$ cat src/rtl/pong_pkg.sv
// rtl/pong_pkg.sv - shared pong state encoding, screen geometry and colour codes
package pong_pkg;
    typedef enum logic [1:0] {
        ST_IDLE  = 2'd0,
        ST_SERVE = 2'd1,
        ST_PLAY  = 2'd2,
        ST_GOAL  = 2'd3
    } ball_state_e;

    localparam int SCREEN_H_ACTIVE = 640;
    localparam int SCREEN_V_ACTIVE = 480;

    localparam logic [2:0] RGB_BALL  = 3'b010;
    localparam logic [2:0] RGB_BLACK = 3'b000;
endpackage

$ cat src/rtl/ball_render.sv
// rtl/ball_render.sv - combinational raster hit test and colour for the square ball
module ball_render
    import pong_pkg::*;
#(
    parameter int BALL_SIZE = 10
) (
    input  logic [9:0] x_i,
    input  logic [9:0] y_i,
    input  logic       vga_on_i,
    input  logic [9:0] ball_x_i,
    input  logic [9:0] ball_y_i,
    output logic       ball_on_o,
    output logic [2:0] rgb_o
);
    logic [10:0] x_end;
    logic [10:0] y_end;

    assign x_end = {1'b0, ball_x_i} + 11'(BALL_SIZE);
    assign y_end = {1'b0, ball_y_i} + 11'(BALL_SIZE);

    assign ball_on_o = vga_on_i
                    && (x_i >= ball_x_i) && ({1'b0, x_i} < x_end)
                    && (y_i >= ball_y_i) && ({1'b0, y_i} < y_end);
    assign rgb_o = ball_on_o ? RGB_BALL : RGB_BLACK;
endmodule

$ cat src/rtl/ball_engine.sv
// rtl/ball_engine.sv - pong ball motion, wall/paddle bounce, goals and serve sequencing
// Define BALL_SPEEDUP_EN to raise the ball speed on every paddle hit.
module ball_engine
    import pong_pkg::*;
#(
    parameter int H_ACTIVE     = SCREEN_H_ACTIVE,
    parameter int V_ACTIVE     = SCREEN_V_ACTIVE,
    parameter int BALL_SIZE    = 10,
    parameter int SPEED_W      = 3,
    parameter int PAD_L_X      = 30,
    parameter int PAD_R_X      = 600,
    parameter int PAD_H        = 64,
    parameter int SERVE_FRAMES = 60
) (
    input  logic       clk25M,
    input  logic       reset,
    input  logic [9:0] x,
    input  logic [9:0] y,
    input  logic       vga_on,
    input  logic [9:0] pad_l_y,
    input  logic [9:0] pad_r_y,
    input  logic       start,
    output logic [9:0] ball_x,
    output logic [9:0] ball_y,
    output logic       ball_on,
    output logic [2:0] rgb,
    output logic       goal_l,
    output logic       goal_r
);
    localparam int CNT_W = (SERVE_FRAMES > 1) ? $clog2(SERVE_FRAMES) : 1;
    localparam logic [CNT_W-1:0]   SERVE_LAST = CNT_W'(SERVE_FRAMES - 1);
    localparam logic [9:0]         CX      = 10'((H_ACTIVE - BALL_SIZE) / 2);
    localparam logic [9:0]         CY      = 10'((V_ACTIVE - BALL_SIZE) / 2);
    localparam logic signed [10:0] BS      = 11'(BALL_SIZE);
    localparam logic signed [10:0] PH      = 11'(PAD_H);
    localparam logic signed [10:0] PL_X    = 11'(PAD_L_X);
    localparam logic signed [10:0] PR_X    = 11'(PAD_R_X);
    localparam logic signed [10:0] H_LAST  = 11'(H_ACTIVE - 1);
    localparam logic signed [10:0] V_LAST  = 11'(V_ACTIVE - 1);
    localparam logic signed [10:0] Y_BOT   = 11'(V_ACTIVE - BALL_SIZE);
    localparam logic [SPEED_W-1:0] SPD_ONE = SPEED_W'(1);
`ifdef BALL_SPEEDUP_EN
    localparam logic [SPEED_W-1:0] SPD_MAX = {SPEED_W{1'b1}};
`endif

    ball_state_e        state_q;
    logic [9:0]         ball_x_q, ball_y_q;
    logic               dir_x_q, dir_y_q;   // 1 = right / down
    logic [SPEED_W-1:0] speed_q;
    logic [CNT_W-1:0]   serve_cnt_q;
    logic               goal_l_q, goal_r_q;

    logic               frame_tick, step;
    logic signed [10:0] spd_s, nx, ny, y_new, pl_s, pr_s;
    logic               dir_y_new, ovl_l, ovl_r, hit_l, hit_r, miss_l, miss_r;

    assign frame_tick = (x == 10'd0) && ({1'b0, y} == 11'(V_ACTIVE + 1));
    // The last serve tick both enters PLAY and launches the ball.
    assign step = frame_tick && ((state_q == ST_PLAY) ||
                                 ((state_q == ST_SERVE) && (serve_cnt_q == SERVE_LAST)));

    always_comb begin
        spd_s     = 11'(speed_q);
        pl_s      = $signed({1'b0, pad_l_y});
        pr_s      = $signed({1'b0, pad_r_y});
        nx        = dir_x_q ? $signed({1'b0, ball_x_q}) + spd_s : $signed({1'b0, ball_x_q}) - spd_s;
        ny        = dir_y_q ? $signed({1'b0, ball_y_q}) + spd_s : $signed({1'b0, ball_y_q}) - spd_s;
        y_new     = ny;
        dir_y_new = dir_y_q;
        if (ny <= 11'sd0) begin
            y_new     = 11'sd0;
            dir_y_new = 1'b1;
        end else if (ny + BS - 11'sd1 >= V_LAST) begin
            y_new     = Y_BOT;
            dir_y_new = 1'b0;
        end
        ovl_l  = (y_new - PH + 11'sd1 <= pl_s) && (y_new + BS - 11'sd1 >= pl_s);
        ovl_r  = (y_new - PH + 11'sd1 <= pr_s) && (y_new + BS - 11'sd1 >= pr_s);
        hit_l  = !dir_x_q && (nx <= PL_X) && ovl_l;
        hit_r  = dir_x_q && (nx + BS - 11'sd1 >= PR_X) && ovl_r;
        miss_l = !dir_x_q && (nx <= 11'sd0);
        miss_r = dir_x_q && (nx + BS - 11'sd1 >= H_LAST);
    end

    always_ff @(posedge clk25M or negedge reset) begin
        if (!reset) begin
            state_q     <= ST_IDLE;
            ball_x_q    <= CX;
            ball_y_q    <= CY;
            dir_x_q     <= 1'b1;
            dir_y_q     <= 1'b1;
            speed_q     <= SPD_ONE;
            serve_cnt_q <= '0;
            goal_l_q    <= 1'b0;
            goal_r_q    <= 1'b0;
        end else begin
            goal_l_q <= 1'b0;
            goal_r_q <= 1'b0;
            if (frame_tick) begin
                case (state_q)
                    ST_IDLE: if (start) begin
                        state_q     <= ST_SERVE;
                        serve_cnt_q <= '0;
                    end
                    ST_SERVE: if (serve_cnt_q == SERVE_LAST) state_q <= ST_PLAY;
                              else serve_cnt_q <= serve_cnt_q + 1'b1;
                    ST_GOAL: begin
                        state_q     <= ST_SERVE;
                        serve_cnt_q <= '0;
                    end
                    default: ;
                endcase
                if (step) begin
                    ball_y_q <= y_new[9:0];
                    dir_y_q  <= dir_y_new;
                    if (hit_l || hit_r) begin
                        ball_x_q <= hit_l ? 10'(PAD_L_X + 1) : 10'(PAD_R_X - BALL_SIZE);
                        dir_x_q  <= hit_l;
`ifdef BALL_SPEEDUP_EN
                        if (speed_q != SPD_MAX) speed_q <= speed_q + 1'b1;
`endif
                    end else if (miss_l || miss_r) begin
                        // Next serve heads toward the player who conceded.
                        goal_r_q <= miss_l;
                        goal_l_q <= miss_r;
                        dir_x_q  <= miss_r;
                        state_q  <= ST_GOAL;
                        ball_x_q <= CX;
                        ball_y_q <= CY;
                        speed_q  <= SPD_ONE;
                    end else begin
                        ball_x_q <= nx[9:0];
                    end
                end
            end
        end
    end

    assign ball_x = ball_x_q;
    assign ball_y = ball_y_q;
    assign goal_l = goal_l_q;
    assign goal_r = goal_r_q;

    ball_render #(.BALL_SIZE(BALL_SIZE)) u_render (
        .x_i      (x),
        .y_i      (y),
        .vga_on_i (vga_on),
        .ball_x_i (ball_x_q),
        .ball_y_i (ball_y_q),
        .ball_on_o(ball_on),
        .rgb_o    (rgb)
    );
endmodule

$ cat config.mk
export PLATFORM = asap7
export DESIGN_NAME = ball_engine
export DESIGN_NICKNAME = d
export VERILOG_FILES = /design/src/rtl/pong_pkg.sv /design/src/rtl/ball_render.sv /design/src/rtl/ball_engine.sv
export SDC_FILE = /design/constraint.sdc
export NUM_CORES = 1
export LEC_CHECK = 0
export ABC_CLOCK_PERIOD_IN_PS = 520
export BUFFER_PORTS_ARGS = -buffer_cell BUFx2_ASAP7_75t_R
export CORE_MARGIN = 2
export CORE_UTILIZATION = 55
export CORNER = BC
export CTS_BUF_LIST = BUFx16f_ASAP7_75t_R
export DETAILED_ROUTE_END_ITERATION = 6
export GPL_ROUTABILITY_DRIVEN = 0
export HOLD_SLACK_MARGIN = 3.0
export PLACE_DENSITY = 0.76
export SYNTH_ARGS = -nofsm -noshare
export SYNTH_HDL_FRONTEND = slang
export SYNTH_SLANG_ARGS = --single-unit
$ cat constraint.sdc
# times in ps, capacitances in fF
create_clock -name clk25M -period 520 [get_ports clk25M]
set_clock_uncertainty 5 [all_clocks]
set_input_delay 104 -clock clk25M [delete_from_list [all_inputs] [get_ports clk25M]]
set_output_delay 104 -clock clk25M [all_outputs]
set_load 10 [all_outputs]
==> metrics <==
vias in the first global route 5655; Worst EP required just over 400 ps; Critical R2R Capture ball_y[3]$_DFFE_PN1P_; Worst-Skew Late Latency 33 ps; H-tree levels 2; dpl ws 16.83 ps; HP Class reg2reg; fin nets 736; Min Clock Period, post-route 506.9 ps; Detailed Route Iter0 Violations between 200 and 250; VDD IR-drop max 1.787 mV; Syn Area/Cell 0.1226 sq um; Main synth FF type DFFASRHQNx1; M2 wire length 595 um; area of all sequential standard cells 12.13 sq um; switch share 27.71%; I/O pins 70; # DRC 0; status finished, final reports clean; Post-DP HPWL 1389 um; Filler cells 701; Max-cap violations 0; area growth from synthesis to layout 10.92%; Max clock buf depth 2; ratio of cells with drive above 1 in the final layout 40.49%; clock group share of total power about 56%; reg2reg start ball_y[1]$_DFFE_PN1P_; multi-input logic area between 50 and 60 sq um; switching power total approximately 0.065 mW; Pre-antenna DRT Iters 4; Final Hold Fails 0; Max FO, Critical Path 15; total die area between 200 and 250 sq um; worst setup margin 13.06 ps; Post-Synthesis Cells 611; post-synth cell types 46; synth warn 1; Yosys reg bits 32; vias per cell 8.241; Setup Buffers After CTS 0; WS Path Type reg2out; R2R depth 16; P_leak ~56 nW; Slew headroom between 50% and 60%; Core Rows 42; DR vias 6370; starting density of the core 56.91%; Clock Pin Slew Worst Setup and Hold Paths 9 ps; WP data arrival 398 ps; period utilization a little over nine tenths; R2R setup slack approximately 14 ps; core area 131.7 sq um; Antenna Nets Post-Route 0; Pins Over Slew Limit 0; internal power around 0.17 mW; hold path startpoint serve_cnt_q[2]$_DFFE_PN0P_; clock buffer count from CTS 5; Root Buffer BUFx16f; RSZ-0062 raised after global routing no; register area share after synthesis 16.19%; first-pass GRT wire length 2787 um; Post-synth ARST share 100.0%; M3 routed WL 909 um; antenna cells 0; Die Wd approximately 16 um; endpoints failing setup 0; TritonCTS clock tree built; hold_buf cts 0; CP endpoint kind primary output; power per cell area 2831 nW/um^2; Seq pwr share 26.1%; GR Overflow Total 0; Slew @ Worst Pin 134.6 ps; Highest Clock Rate approximately 2000 MHz; hold_ws 39.10 ps; Hold EP serve_cnt_q[2]$_DFFE_PN0P_; Buffers on Ports 67; wire per inst 2.268 um; hold depth 1; Post-Syn Area 74.93 sq um; Die Ht 15.67 um; gr usage total 8.444%; Comb pwr share between 10% and 20%; DR WL M4 between 150 and 200 um; CP Launch Type flop; largest net degree at the start of global routing 33; Routed Wire Length 1753 um; Post-CTS Resized 0; clk sink count 32; Fin Setup TNS 0 ps
-- layout make-up --
cell class | count | share of cell area [%]
Multi-Input combinational cell | 487 | 68.54
Tap cell | 84 | 2.947
Sequential cell | 32 | 14.60
Tie cell | 34 | 1.789
Timing Repair Buffer | 81 | 7.421
Clock buffer | 5 | 1.930
Clock inverter | 2 | 0.1404
Inverter | 48 | 2.632
-- worst max-delay path by stage --
stage | startpoint | endpoint | slack (ps)
global placement | y[0] | rgb[1] | 17
CTS | ball_y[0]$_DFFE_PN1P_ | ball_on | 14
floorplan | ball_y[1]$_DFFE_PN1P_ | ball_y[3]$_DFFE_PN1P_ | 0.6
finish | ball_y[0]$_DFFE_PN1P_ | ball_on | 13
global route | ball_y[0]$_DFFE_PN1P_ | ball_on | 3
detailed placement | y[0] | ball_on | 17
-- worst max-delay path, stage by stage (launching register included) --
cell and delay [ps]:
DFFASRHQNx1 50, BUFx3 29, OR2x2 23, MAJx2 20, MAJx2 20, MAJx2 21, MAJx2 21, MAJx2 20
MAJx2 20, MAJx2 20, AO21x1 15, OA211x2 26, OA21x2 17, AO21x1 16, AND5x1 17, BUFx2 26
-- sequential cells by signal (all words and copies together) (netlist names) --
register	count
dir_x_q	1
ball_y	10
ball_x	10
serve_cnt_q	6
goal_l	1
goal_r	1
dir_y_q	1
state_q	2
-- layer usage --
metal,track usage (%),vias to the layer above,share of wire [%]
M2,18.15,3514,34
M5,2.322,0,3.4
M1,-,2370,-
M6,0,0,0
M3,18.17,429,52
M4,1.975,57,11
M7,0,-,0
-- cell usage in the layout, fill, tap and decap left out, types with 10 or more instances in the layout --
cell          n
AND4x1       15
OAI21x1      19
OR2x2        20
OA21x2       26
NAND2x1      35
BUFx2        67
AO21x1       44
OA22x2       19
INVx1        46
TIEHIx1      32
OR3x1        33
DFFASRHQNx1  32
OR5x1        11
BUFx3        13
OA211x2      14
NOR2x1       31
OR4x1        19
XNOR2x2      40
AND3x1       17
AND2x2       20
AO32x1       10
AO22x1       15
MAJx2        25
-- logic make-up (layout without fill, tap and decap cells) --
| logic type | count (synthesis) | after routing | synth area share (%) |
|---|---|---|---|
| xor+xnor | 49 | 49 | 10.51 |
| other cells | 2 | 34 | 0.1168 |
| compound gates | 192 | 192 | 32.11 |
| fa+ha+maj | 28 | 28 | 5.196 |
| simple gates | 218 | 218 | 28.22 |
| flops | 32 | 32 | 16.19 |
| buf+inv | 90 | 136 | 7.667 |
-- Yosys cell counts, drive strengths merged (6+ instances only) --
library cell,n,share of area [%]
INV,48,2.8
AO21,44,5.1
BUF,42,4.9
XNOR2,40,8.6
NAND2,36,4.3
OR3,33,3.9
DFFASRHQN,32,16
NOR2,31,3.6
OA21,26,3.5
MAJ,25,4.4
AND2,21,2.5
OR2,20,2.3
OA22,19,3.7
OAI21,19,3.0
OR4,19,2.6
AND3,17,2.0
AND4,15,2.0
AO22,15,2.6
OA211,14,2.2
OR5,11,1.7
AO32,10,1.6
XOR2,9,1.9
OAI22,8,1.6
AND5,7,1.6
AO31,7,2.2
AOI21,6,0.93
-- power groups by stage --
stage          Clock [mW]  Sequential (mW)  Combinational, mW
2_1_floorplan           0           0.0624             0.0243
3_3_place_gp            0           0.0625             0.0411
3_5_place_dp            0           0.0625             0.0416
4_1_cts             0.132           0.0615             0.0417
5_1_grt             0.135           0.0614             0.0437
6_report            0.132           0.0614             0.0419
-- stage by stage --
| stage | area, sq um | utilization (%) | power, mW | cells |
|---|---|---|---|---|
| 3_3_place_gp | 81.39 | 61.82 | 0.1036 | 766 |
| 6_report | 83.11 | 63.12 | 0.2353 | 773 |
| 4_1_cts | 83.11 | 63.12 | 0.2352 | 773 |
| 2_1_floorplan | 76.53 | - | 0.08676 | 643 |
| 5_1_grt | 83.11 | 63.12 | 0.2406 | 773 |
| 3_5_place_dp | 81.39 | 61.82 | 0.1040 | 766 |
Note: power is estimated with default switching activity, not from simulation.
